**config.mk**
```make
export PLATFORM = asap7
export DESIGN_NAME = cpu_step_4_flat
export DESIGN_NICKNAME = d
export VERILOG_FILES = /design/src/rtl/cpu_pkg.sv /design/src/rtl/cpu_step_4_if.sv /design/src/rtl/mux.sv /design/src/rtl/cpu_step_4.sv /design/src/flat_wrapper.sv
export SDC_FILE = /design/constraint.sdc
export NUM_CORES = 1
export LEC_CHECK = 0
export ABC_AREA = 0
export BUFFER_PORTS_ARGS = -buffer_cell BUFx2_ASAP7_75t_R
export CORE_MARGIN = 1
export CORE_UTILIZATION = 40
export CORNER = TC
export DETAILED_ROUTE_END_ITERATION = 7
export PLACE_DENSITY_LB_ADDON = 0.15
export SLEW_MARGIN = 20
export SYNTH_ARGS = -nofsm -noshare
export SYNTH_HDL_FRONTEND = slang
export SYNTH_SLANG_ARGS = --single-unit
```
**constraint.sdc**
```tcl
# times in ps, capacitances in fF
create_clock -name clk -period 785 [get_ports clk]
set_clock_uncertainty 20 [all_clocks]
set_input_delay 157 -clock clk [delete_from_list [all_inputs] [get_ports clk]]
set_output_delay 157 -clock clk [all_outputs]
set_load 1 [all_outputs]
```
**src/rtl/cpu_pkg.sv**
```systemverilog
// Shared definitions for the CPU pipeline stages: memory-stage FSM states
// and default datapath / memory-timeout parameters.
package cpu_pkg;

  typedef enum logic [0:0] {
    IDLE = 1'b0,
    WAIT = 1'b1
  } state_e;

  localparam int WIDTH_DEF   = 32;
  localparam int TIMEOUT_DEF = 15;

endpackage

```
**src/rtl/cpu_step_4_if.sv**
```systemverilog
// Data-memory request/acknowledge bus between the memory stage (master)
// and the data memory (slave).
interface cpu_step_4_if #(
  parameter int WIDTH = 32
);
  logic             req;
  logic             we;
  logic [WIDTH-1:0] addr;
  logic [WIDTH-1:0] wdata;
  logic [WIDTH-1:0] rdata;
  logic             ack;

  modport master (output req, we, addr, wdata, input rdata, ack);
  modport slave  (input req, we, addr, wdata, output rdata, ack);
endinterface

```
**src/rtl/mux.sv**
```systemverilog
// Generic N-way selector over packed W-bit inputs; out-of-range selects
// yield zero.
module mux #(
  parameter int W = 32,
  parameter int N = 2,
  localparam int S = (N > 1) ? $clog2(N) : 1
) (
  input  logic [N-1:0][W-1:0] in_data,
  input  logic [S-1:0]        sel,
  output logic [W-1:0]        out_data
);

  // select the addressed input
  always_comb begin
    out_data = {W{1'b0}};
    if (32'(sel) < N) begin
      out_data = in_data[sel];
    end else begin
      out_data = {W{1'b0}};
    end
  end

endmodule

```
**src/rtl/cpu_step_4.sv**
```systemverilog
// Memory / branch-resolution stage: drives the data-memory bus, resolves
// beq-style branches and registers the writeback result for step 5.
module cpu_step_4
  import cpu_pkg::*;
#(
  parameter int WIDTH   = WIDTH_DEF,
  parameter int TIMEOUT = TIMEOUT_DEF,
  localparam int ADDR_WIDTH = $clog2(WIDTH)
) (
  input  logic                  clk,
  input  logic                  rst,
  input  logic                  valid_step_4,
  input  logic [WIDTH-1:0]      pc_plus_one_step_4,
  input  logic [WIDTH-1:0]      pc_plus_one_plus_IMM_step_4,
  input  logic [WIDTH-1:0]      out_alu_step_4,
  input  logic                  is_alu_zero_step_4,
  input  logic [WIDTH-1:0]      rdata2_step_4,
  input  logic [ADDR_WIDTH-1:0] rd_step_4,
  input  logic                  mem_read,
  input  logic                  mem_write,
  input  logic                  branch,
  input  logic                  reg_write,
  cpu_step_4_if.master          dmem,
  output logic                  stall_step_4,
  output logic                  branch_taken_step_4,
  output logic [WIDTH-1:0]      branch_target_step_4,
  output logic                  wb_valid_step_5,
  output logic                  wb_reg_write_step_5,
  output logic [WIDTH-1:0]      wb_data_step_5,
  output logic [ADDR_WIDTH-1:0] wb_rd_step_5,
  output logic                  mem_err
);

  localparam int CNT_W = (TIMEOUT > 1) ? $clog2(TIMEOUT) : 1;
  localparam logic [CNT_W-1:0] CNT_LAST = CNT_W'(TIMEOUT - 1);

  state_e                  state_r;
  logic [CNT_W-1:0]        cnt_r;
  logic                    is_load_r;
  logic                    reg_write_r;
  logic [ADDR_WIDTH-1:0]   rd_r;

  logic                    mem_op_s;
  logic                    accept_mem_s;
  logic                    accept_alu_s;
  logic                    ack_s;
  logic                    timeout_s;
  logic                    take_s;
  logic                    wb_sel_s;
  logic [1:0][WIDTH-1:0]   wb_in_s;
  logic [WIDTH-1:0]        wb_data_s;
  logic                    unused_ok_s;

  assign mem_op_s     = mem_read | mem_write;
  assign accept_mem_s = (state_r == IDLE) & valid_step_4 & mem_op_s;
  assign accept_alu_s = (state_r == IDLE) & valid_step_4 & ~mem_op_s;
  assign ack_s        = (state_r == WAIT) & dmem.ack;
  assign timeout_s    = (state_r == WAIT) & ~dmem.ack & (cnt_r == CNT_LAST);
  assign take_s       = branch & is_alu_zero_step_4;
  assign unused_ok_s  = &{1'b0, pc_plus_one_step_4};

  // Upstream is held in the very cycle a memory op is presented, and throughout WAIT.
  assign stall_step_4 = ~rst & ((state_r == WAIT) | accept_mem_s);

  assign wb_sel_s   = (state_r == WAIT);
  assign wb_in_s[0] = out_alu_step_4;
  assign wb_in_s[1] = is_load_r ? dmem.rdata : {WIDTH{1'b0}};

  mux #(.W(WIDTH), .N(2)) u_wb_mux (
    .in_data  (wb_in_s),
    .sel      (wb_sel_s),
    .out_data (wb_data_s)
  );

  // FSM, timeout counter and memory-bus registers
  always_ff @(posedge clk or posedge rst) begin
    if (rst) begin
      state_r     <= IDLE;
      cnt_r       <= {CNT_W{1'b0}};
      is_load_r   <= 1'b0;
      reg_write_r <= 1'b0;
      rd_r        <= {ADDR_WIDTH{1'b0}};
      dmem.req    <= 1'b0;
      dmem.we     <= 1'b0;
      dmem.addr   <= {WIDTH{1'b0}};
      dmem.wdata  <= {WIDTH{1'b0}};
      mem_err     <= 1'b0;
    end else begin
      case (state_r)
        IDLE: begin
          if (accept_mem_s) begin
            state_r     <= WAIT;
            cnt_r       <= {CNT_W{1'b0}};
            is_load_r   <= mem_read;
            reg_write_r <= reg_write;
            rd_r        <= rd_step_4;
            dmem.req    <= 1'b1;
            dmem.we     <= mem_write;
            dmem.addr   <= out_alu_step_4;
            dmem.wdata  <= rdata2_step_4;
          end else begin
            dmem.req <= 1'b0;
          end
        end
        WAIT: begin
          if (dmem.ack) begin
            state_r  <= IDLE;
            dmem.req <= 1'b0;
          end else if (cnt_r == CNT_LAST) begin
            state_r  <= IDLE;
            dmem.req <= 1'b0;
            mem_err  <= 1'b1;
          end else begin
            cnt_r <= cnt_r + CNT_W'(1);
          end
        end
        default: begin
          state_r  <= IDLE;
          dmem.req <= 1'b0;
        end
      endcase
    end
  end

  // Writeback / branch-result registers; valid and taken are one-cycle pulses
  always_ff @(posedge clk or posedge rst) begin
    if (rst) begin
      wb_valid_step_5      <= 1'b0;
      wb_reg_write_step_5  <= 1'b0;
      wb_data_step_5       <= {WIDTH{1'b0}};
      wb_rd_step_5         <= {ADDR_WIDTH{1'b0}};
      branch_taken_step_4  <= 1'b0;
      branch_target_step_4 <= {WIDTH{1'b0}};
    end else begin
      wb_valid_step_5     <= 1'b0;
      branch_taken_step_4 <= 1'b0;
      if (accept_alu_s) begin
        wb_valid_step_5     <= 1'b1;
        wb_data_step_5      <= wb_data_s;
        wb_rd_step_5        <= rd_step_4;
        wb_reg_write_step_5 <= reg_write & ~take_s;
        if (take_s) begin
          branch_taken_step_4  <= 1'b1;
          branch_target_step_4 <= pc_plus_one_plus_IMM_step_4;
        end
      end else if (ack_s) begin
        wb_valid_step_5     <= 1'b1;
        wb_data_step_5      <= wb_data_s;
        wb_rd_step_5        <= rd_r;
        wb_reg_write_step_5 <= is_load_r & reg_write_r;
      end else if (timeout_s) begin
        wb_valid_step_5     <= 1'b1;
        wb_data_step_5      <= {WIDTH{1'b0}};
        wb_rd_step_5        <= rd_r;
        wb_reg_write_step_5 <= 1'b0;
      end else begin
        wb_reg_write_step_5 <= 1'b0;
      end
    end
  end

endmodule
```
**src/flat_wrapper.sv**
```systemverilog
// flat-port wrapper written by rule: the top's interface ports become plain ports
module cpu_step_4_flat import cpu_pkg::*;
#(
  parameter int WIDTH   = WIDTH_DEF,
  parameter int TIMEOUT = TIMEOUT_DEF,
  localparam int ADDR_WIDTH = $clog2(WIDTH)
)
  (clk, rst, valid_step_4, pc_plus_one_step_4, pc_plus_one_plus_IMM_step_4, out_alu_step_4, is_alu_zero_step_4, rdata2_step_4, rd_step_4, mem_read, mem_write, branch, reg_write, stall_step_4, branch_taken_step_4, branch_target_step_4, wb_valid_step_5, wb_reg_write_step_5, wb_data_step_5, wb_rd_step_5, mem_err, dmem_req, dmem_we, dmem_addr, dmem_wdata, dmem_rdata, dmem_ack);
  cpu_step_4_if #(.WIDTH(WIDTH)) dmem_i ();
  input  logic clk;
  input  logic rst;
  input  logic valid_step_4;
  input  logic [WIDTH-1:0] pc_plus_one_step_4;
  input  logic [WIDTH-1:0] pc_plus_one_plus_IMM_step_4;
  input  logic [WIDTH-1:0] out_alu_step_4;
  input  logic is_alu_zero_step_4;
  input  logic [WIDTH-1:0] rdata2_step_4;
  input  logic [ADDR_WIDTH-1:0] rd_step_4;
  input  logic mem_read;
  input  logic mem_write;
  input  logic branch;
  input  logic reg_write;
  output logic stall_step_4;
  output logic branch_taken_step_4;
  output logic [WIDTH-1:0] branch_target_step_4;
  output logic wb_valid_step_5;
  output logic wb_reg_write_step_5;
  output logic [WIDTH-1:0] wb_data_step_5;
  output logic [ADDR_WIDTH-1:0] wb_rd_step_5;
  output logic mem_err;
  output wire logic [$bits(dmem_i.req)-1:0] dmem_req;
  output wire logic [$bits(dmem_i.we)-1:0] dmem_we;
  output wire logic [$bits(dmem_i.addr)-1:0] dmem_addr;
  output wire logic [$bits(dmem_i.wdata)-1:0] dmem_wdata;
  input wire logic [$bits(dmem_i.rdata)-1:0] dmem_rdata;
  input wire logic [$bits(dmem_i.ack)-1:0] dmem_ack;
  assign dmem_req = dmem_i.req;
  assign dmem_we = dmem_i.we;
  assign dmem_addr = dmem_i.addr;
  assign dmem_wdata = dmem_i.wdata;
  assign dmem_i.rdata = dmem_rdata;
  assign dmem_i.ack = dmem_ack;
  cpu_step_4 #(.WIDTH(WIDTH), .TIMEOUT(TIMEOUT)) u_core (.clk(clk), .rst(rst), .valid_step_4(valid_step_4), .pc_plus_one_step_4(pc_plus_one_step_4), .pc_plus_one_plus_IMM_step_4(pc_plus_one_plus_IMM_step_4), .out_alu_step_4(out_alu_step_4), .is_alu_zero_step_4(is_alu_zero_step_4), .rdata2_step_4(rdata2_step_4), .rd_step_4(rd_step_4), .mem_read(mem_read), .mem_write(mem_write), .branch(branch), .reg_write(reg_write), .dmem(dmem_i), .stall_step_4(stall_step_4), .branch_taken_step_4(branch_taken_step_4), .branch_target_step_4(branch_target_step_4), .wb_valid_step_5(wb_valid_step_5), .wb_reg_write_step_5(wb_reg_write_step_5), .wb_data_step_5(wb_data_step_5), .wb_rd_step_5(wb_rd_step_5), .mem_err(mem_err));
endmodule
```
==> results of run 1 <==
through the flow:
stage | instance area [µm²] | setup WS (ps) | util (%) | power [mW] | instances
after floorplan | 108 | 198 | - | 0.514 | 812
after global placement | 129 | 221 | 51.9 | 0.611 | 1175
after detailed placement | 129 | 222 | 51.9 | 0.612 | 1175
after CTS | 135 | 300 | 53.9 | 0.813 | 1207
after global routing | 135 | 286 | 53.9 | 0.836 | 1207
final | 135 | 286 | 53.9 | 0.807 | 1207
worst max-delay path by stage:
stage                                        start                               endpoint  slack [ps]  depth (start not counted)
after global routing                      mem_read   u_core.wb_data_step_5[5]$_DFFE_PP0P_         286                          7
final                                     mem_read       u_core.dmem.addr[13]$_DFFE_PP0P_         286                          6
after CTS                 u_core.state_r$_DFF_PP0_                           stall_step_4         300                          3
after floorplan                                rst   u_core.branch_taken_step_4$_DFF_PP0_         198                          1
after detailed placement                  mem_read   u_core.wb_data_step_5[3]$_DFFE_PP0P_         222                          7
after global placement                    mem_read  u_core.wb_data_step_5[10]$_DFFE_PP0P_         221                          7
registers in the layout, summed over array words and instances (netlist names):
register,count
u_core.is_load_r,1
u_core.dmem.addr,32
u_core.branch_taken_step_4,1
u_core.cnt_r,4
u_core.mem_err,1
u_core.reg_write_r,1
u_core.wb_valid_step_5,1
u_core.wb_rd_step_5,5
u_core.wb_data_step_5,32
u_core.branch_target_step_4,32
u_core.wb_reg_write_step_5,1
u_core.state_r,1
u_core.dmem.we,1
u_core.dmem.req,1
u_core.dmem.wdata,32
u_core.rd_r,5
worst max-delay path, cell delays in order:
cell	delay, ps
BUFx2	21
NOR2x1	33
OR3x1	45
BUFx10	38
NAND2x1	62
OA21x2	31
per-layer routing:
layer	wire, µm	global-route usage (%)
M6	0	0
M2	894	20.5
M3	1010	15.0
M5	190	4.26
M4	284	4.31
M7	0	0
cell families (layout without fill, tap and decap cells):
logic type             count (synthesis)  in the layout
AO/OA/AOI/OAI                        193            193
flip-flops                           151            151
AND/OR/NAND/NOR                      126            126
other                                  1            151
buffers and inverters                191            470
report_power, final:
group / internal, mW / switching, mW
Combinational: 0.139 / 0.127
Clock: 0.104 / 0.0967
Sequential: 0.297 / 0.0427
Total: 0.540 / 0.266
cell type report:
cell class	instances	area (µm²)
Clock inverter	12	1.37
Multi-Input combinational cell	319	34.4
Fill cell	1413	115
Tie cell	151	6.60
Timing Repair Buffer	287	21.2
Inverter	151	6.66
Tap cell	116	3.38
Clock buffer	20	3.69
Sequential cell	151	57.2
cell usage in the layout, fill, tap and decap left out, types with 2 or more instances in the layout:
cell type	n
OR5x1	2
AOI21x1	3
AND2x2	2
INVx4	7
AO21x1	4
NAND2x1	74
INVx1	149
AO221x1	5
BUFx3	4
BUFx2	283
OR2x2	34
AND3x1	7
AOI211x1	2
OAI22x1	32
AOI22x1	34
TIEHIx1	151
BUFx10	17
OAI21x1	7
OA21x2	104
NOR2x1	4
INVx6	3
DFFASRHQNx1	151
==> metrics, run 1 <==
Hold-fix buffers, CTS=0; Worst R2R Path Depth=5; H-tree Lvls=4; Ant. Diodes=0; post-CTS sizing=0; Simple-Gate Fraction of Synth Area=10.9%; Starting Density=40.9%; gr ovfl total=0; Worst Hold Class=flip-flop to flip-flop; Worst VDD drop=1.82 mV; Die ar.=323 µm²; Die X=18.0 µm; r2r startpoint=u_core.state_r$_DFF_PP0_; post-DR vias/cell=6.19; vias in the first global route=6740; setup violators final=0; first-pass GRT wire length=3.62 mm; Avg WL per Cell=1.97 µm; main combinational cell family by area after synthesis=compound AO/OA/AOI/OAI gates; Rows=58; post-synthesis adder-cell area fraction=0%; CTS Sinks=151; Commonest cells post-synth=DFFASRHQNx1 (151), INVx1 (150), OA21x2 (104); reg-to-reg endpoint=u_core.dmem.addr[13]$_DFFE_PP0P_; port bufs=281; post-synth top area share=56.2%; xor/xnor share of the synthesized area=0%; WL final=2.38 mm; Startpoint Class=input pin; via count=7474; Mapped Cells=662; Num CTS Buffers=17; Final Hold Fails=0; critical path class=input pin to flip-flop; Compound-Gate Fraction of Synth Area=22.8%; DRC viols=0; Synth area leaders=DFFASRHQNx1 (56%), OA21x2 (10%), INVx1 (6.4%); status=finished, violations left; R2R setup slack=307 ps; most numerous cell in the Yosys netlist=DFFASRHQNx1; core area=249 µm²; Placer Congestion=0.560; arrival time worst endpoint=537 ps; Peak Freq=2010 MHz; CP Max Fanout=145; HPWL Detailed=1.70 mm; postcts setup bufs=0; later-pin clock latency in the skew report=86 ps; failing checks=max-slew violations; worst hold slack=35.9 ps; Hold Path Origin=u_core.wb_data_step_5[28]$_DFFE_PP0P_; starting DRC count in detailed routing=178; Area Overhead vs Synth=32.0%; Syn Area/Cell=0.154 µm²; Fin Setup TNS=0 ps; Synth Register Bits=151; library cells used by synthesis=28; I/O pin count=314; Worst Path Required=824 ps; die height=18.0 µm; PD cells=6000 mW/mm²; Leak=88.5 nW; GRT Util Overall=8.79%; sequential fraction of the synthesis area=56.2%; Mapped Area=102 µm²; final worst-path cycle share=63.5%; clock-pin slew on the worst setup and hold paths=16 ps; cell taking the most area after synthesis=DFFASRHQNx1; Initial DRT Pass Iterations=4; max_cap viols=0; Hold Crit Endpoint=u_core.wb_data_step_5[28]$_DFFE_PP0P_; Hold Path Cell Cnt=1; Slew Limit Fails=109; CP Capture Type=flip-flop; synth warn=1; CTS tree=built; slew of the pin with the lowest slew margin=482 ps; Max-slew headroom=-50.6%; Final min period=499 ps; Async SR Flop Fraction=100%; # nets final=1252; Root Buffer=BUFx4; ratio of cells with drive above 1 in the final layout=42.5%; main flop type after synthesis=DFFASRHQNx1; RSZ-0062 raised after global routing=no; largest net degree at the start of global routing=146; DRT antenna net count=0; clock tree buffer depth=2
Note: power is estimated with default switching activity, not from simulation.
==> run 2, diff against run 1 <==
==> constraint.sdc (replaced) <==
# times in ps, capacitances in fF
create_clock -name clk -period 460 [get_ports clk]
set_clock_uncertainty 20 [all_clocks]
set_input_delay 92 -clock clk [delete_from_list [all_inputs] [get_ports clk]]
set_output_delay 92 -clock clk [all_outputs]
set_load 1 [all_outputs]
==> metrics, run 2 (same netlist as run 1, synthesis figures left out) <==
WL final=2.41 mm; Starting Density=40.9%; Fin Setup TNS=0 ps; r2r startpoint=u_core.state_r$_DFF_PP0_; Slew Limit Fails=0; Startpoint Class=flip-flop; largest net degree at the start of global routing=83; R2R setup slack=115 ps; Area Overhead vs Synth=32.8%; Leak=89.6 nW; setup violators final=0; RSZ-0062 raised after global routing=no; DRC viols=0; vias in the first global route=7134; Hold Path Origin=rdata2_step_4[1]; via count=7574; Final Hold Fails=0; # nets final=1257; postcts setup bufs=0; Worst Hold Class=input pin to flip-flop; Final Util=54.2%; max_cap viols=0; DRT antenna net count=0; CTS tree=built; starting DRC count in detailed routing=132; Placer Congestion=0.525; status=finished, final reports clean; Post-Place Setup Slack=94.2 ps; GRT Util Overall=8.98%; launch point of the worst path=u_core.state_r$_DFF_PP0_; Worst Path Required=348 ps; I/O pin count=314; Tot Pwr=1.37 mW; Peak Freq=2460 MHz; Final Non-Filler Cells=1212; Hold-fix buffers, CTS=0; arrival time worst endpoint=294 ps; Root Buffer=BUFx4; slew of the pin with the lowest slew margin=186 ps; later-pin clock latency in the skew report=85 ps; gr ovfl total=0; Final min period=406 ps; ratio of cells with drive above 1 in the final layout=42.8%; CTS Sinks=151; HPWL Detailed=1.77 mm; Final Worst Setup Slack=53.8 ps; critical path class=flip-flop to output pin; Ant. Diodes=0; Initial DRT Pass Iterations=3; H-tree Lvls=4; CP Max Fanout=34; Hold Crit Endpoint=u_core.dmem.wdata[1]$_DFFE_PP0P_; Die ar.=323 µm²; clock tree buffer depth=2; core area=249 µm²; Max-slew headroom=41.8%; Hold Path Cell Cnt=2; port bufs=281; post-CTS sizing=0; clock-pin slew on the worst setup and hold paths=18 ps; Worst R2R Path Depth=5; commonest cells after routing, fill and taps aside=BUFx2 (284), DFFASRHQNx1 (151), TIEHIx1 (151); Avg WL per Cell=1.99 µm; Rows=58; reg-to-reg endpoint=u_core.wb_data_step_5[13]$_DFFE_PP0P_; CP Capture Type=output pin; Num CTS Buffers=17; final worst-path cycle share=88.3%; most common cell after layout, fill and taps aside=BUFx2; placed cells=1180; die height=18.0 µm; first-pass GRT wire length=3.68 mm; Die X=18.0 µm; Worst VDD drop=3.52 mV; PD cells=10100 mW/mm²; post-DR vias/cell=6.25
run 2: worst max path at each step:
stage	end	slack, ps	cells after the start
floorplan	stall_step_4	115	5
global placement	u_core.wb_data_step_5[6]$_DFFE_PP0P_	94	6
detailed placement	u_core.wb_data_step_5[12]$_DFFE_PP0P_	94	6
CTS	stall_step_4	45	3
global route	stall_step_4	35	3
finish	stall_step_4	54	3
run 2: layout make-up:
class | instances | area [µm²]
tap | 116 | 3.38
fill | 1424 | 114
clock buffer | 20 | 3.59
tie | 151 | 6.60
multi-input combinational | 319 | 34.4
clock inverter | 12 | 1.57
timing repair buffer | 292 | 21.9
sequential | 151 | 57.2
inverter | 151 | 6.66
run 2: routing by layer:
metal | share of wire, % | global-route usage (%) | wire length, µm
M2 | 36 | 19.7 | 879
M3 | 47 | 17.1 | 1120
M4 | 8.0 | 2.83 | 192
M5 | 9.0 | 4.88 | 217
M6 | 0 | 0 | 0
M7 | 0 | 0 | 0
run 2: critical path, stage by stage, from the launching register on:
cell and delay (ps):
DFFASRHQNx1 74, BUFx3 79, AOI21x1 26, BUFx2 28
run 2: through the flow:
stage	cell area, µm²	hold slack, ps
floorplan	108	33.7
global placement	130	35.7
detailed placement	130	36.8
CTS	135	5.82
global route	135	2.15
finish	135	8.22
run 2: power by group:
group          switching, mW  internal, mW  total (mW)
registers             0.0738         0.506       0.580
logic                  0.218         0.237       0.454
clock network          0.164         0.173       0.337
==> run 3, diff against run 2 <==
--- a/config.mk
+++ b/config.mk
@@ -6,11 +6,11 @@
 export NUM_CORES = 1
 export LEC_CHECK = 0
 export ABC_AREA = 0
-export BUFFER_PORTS_ARGS = -buffer_cell BUFx2_ASAP7_75t_R
 export CORE_MARGIN = 1
 export CORE_UTILIZATION = 40
 export CORNER = TC
 export DETAILED_ROUTE_END_ITERATION = 7
+export DONT_BUFFER_PORTS = 1
 export PLACE_DENSITY_LB_ADDON = 0.15
 export SLEW_MARGIN = 20
 export SYNTH_ARGS = -nofsm -noshare
==> metrics, run 3 (same netlist as run 1, synthesis figures left out) <==
Die X=18.0 µm; Peak Freq=2580 MHz; grt M2 use=18.1%; starting DRC count in detailed routing=148; clock-pin slew on the worst setup and hold paths=17 ps; later-pin clock latency in the skew report=83 ps; CP Max Fanout=34; slew of the pin with the lowest slew margin=210 ps; sequential fraction of design power=45.6%; Final min period=388 ps; combinational power share=28.0%; vias in the first global route=6818; setup violators final=0; WL final=2.36 mm; H-tree Lvls=4; P_sw=435 µW; P_int=839 µW; ratio of cells with drive above 1 in the final layout=32.1%; port bufs=0; Placer Congestion=0.535; critical path class=flip-flop to output pin; Leak=76.8 nW; Post-Place Setup Slack=122 ps; most used routing layer=M2; post-DR vias/cell=6.68; sw frac=34.1%; Max-slew headroom=34.5%; Reg area=57.2 µm²; Fin Setup TNS=0 ps; PD cells=10400 mW/mm²; Worst Hold Class=input pin to flip-flop; Root Buffer=BUFx4; final worst-path cycle share=84.4%; RSZ-0062 raised after global routing=no; CTS Sinks=151; Initial DRT Pass Iterations=4; largest net degree at the start of global routing=86; DRT antenna net count=0; core area=249 µm²; Avg WL per Cell=2.27 µm; multi-input logic area=34.4 µm²; die height=18.0 µm; clock tree buffer depth=2; arrival time worst endpoint=276 ps; Die ar.=323 µm²; Num CTS Buffers=17; status=finished, final reports clean; via count=6944; Startpoint Class=flip-flop; Final Worst Setup Slack=71.9 ps; CP Capture Type=output pin; Worst VDD drop=3.23 mV; Final Hold Fails=0; HPWL Detailed=1.68 mm; GR Util M4=3.40%; gr ovfl total=0; Rows=58; commonest cells after routing, fill and taps aside=DFFASRHQNx1 (151), TIEHIx1 (151), INVx1 (149); first-pass GRT wire length=3.59 mm; CTS tree=built; DRC viols=0; Slew Limit Fails=0; Starting Density=40.9%; I/O pin count=314; GRT Util Overall=8.76%; Ant. Diodes=0; post-CTS sizing=0; Area Overhead vs Synth=20.3%; max_cap viols=0; Worst Path Required=348 ps; # nets final=1084; Clk pwr share=26.4%; fill count=1233; M3 GRT Util=17.1%
-- run 3: cell types whose count changed in the layout (fill, tap and decap cells not counted), sizes merged --
| cell | change |
|---|---|
| BUF | -173 |
-- run 3: stage by stage --
| stage | util, % | cell area, µm² | cells | power, mW | hold WS, ps |
|---|---|---|---|---|---|
| after floorplan | - | 108 | 812 | 0.876 | 33.7 |
| after global placement | 44.0 | 110 | 901 | 0.914 | 36.2 |
| after detailed placement | 44.0 | 110 | 901 | 0.919 | 36.5 |
| after CTS | 49.1 | 123 | 1039 | 1.28 | 2.96 |
| after global routing | 49.1 | 123 | 1039 | 1.32 | 0.359 |
| final | 49.1 | 123 | 1039 | 1.27 | 7.32 |
-- run 3: final timing paths --
check                                                               to                       start  depth (start not counted)  slack, ps
setup / recovery                                          stall_step_4    u_core.state_r$_DFF_PP0_                          2         72
hold / removal                   u_core.wb_data_step_5[11]$_DFFE_PP0P_              dmem_rdata[11]                          3          7
setup reg to reg                  u_core.wb_data_step_5[3]$_DFFE_PP0P_    u_core.state_r$_DFF_PP0_                          5        113
hold reg to reg                             u_core.mem_err$_DFFE_PP0P_  u_core.mem_err$_DFFE_PP0P_                          1         36
max in group asynchronous  u_core.branch_target_step_4[14]$_DFFE_PP0P_                         rst                          2        274
min in group asynchronous             u_core.dmem.addr[31]$_DFFE_PP0P_                         rst                          1         10
-- run 3: final cells by class --
type / instances / area share, %
clock buffer: 20 / 2.93
clock inverter: 12 / 1.30
inverter: 151 / 5.44
multi-input combinational: 319 / 28.0
sequential: 151 / 46.7
tap: 116 / 2.76
tie: 151 / 5.39
timing repair buffer: 119 / 7.47
-- run 3: power groups by stage --
| stage | Combinational, mW | Sequential [mW] | Clock, mW |
|---|---|---|---|
| after floorplan | 0.296 | 0.580 | 0 |
| after global placement | 0.326 | 0.588 | 0 |
| after detailed placement | 0.330 | 0.589 | 0 |
| after CTS | 0.360 | 0.581 | 0.343 |
| after global routing | 0.378 | 0.587 | 0.356 |
| final | 0.357 | 0.581 | 0.336 |
-- run 3: routing by layer --
layer,vias up,wire (µm)
M6,0,0
M1,2441,-
M4,218,242
M3,514,1120
M5,2,224
M7,-,0
M2,3769,778
-- run 3: worst max-delay path, cell delays in order, from the launching register on --
cell         delay (ps)
DFFASRHQNx1          74
BUFx3                80
AOI21x1              34
-- run 3: what timing repair did --
item / 4_1_cts / 5_1_grt
hold endpoints to repair: 105 / 0
hold buffers: 106 / 0
setup buffers: 0 / 0
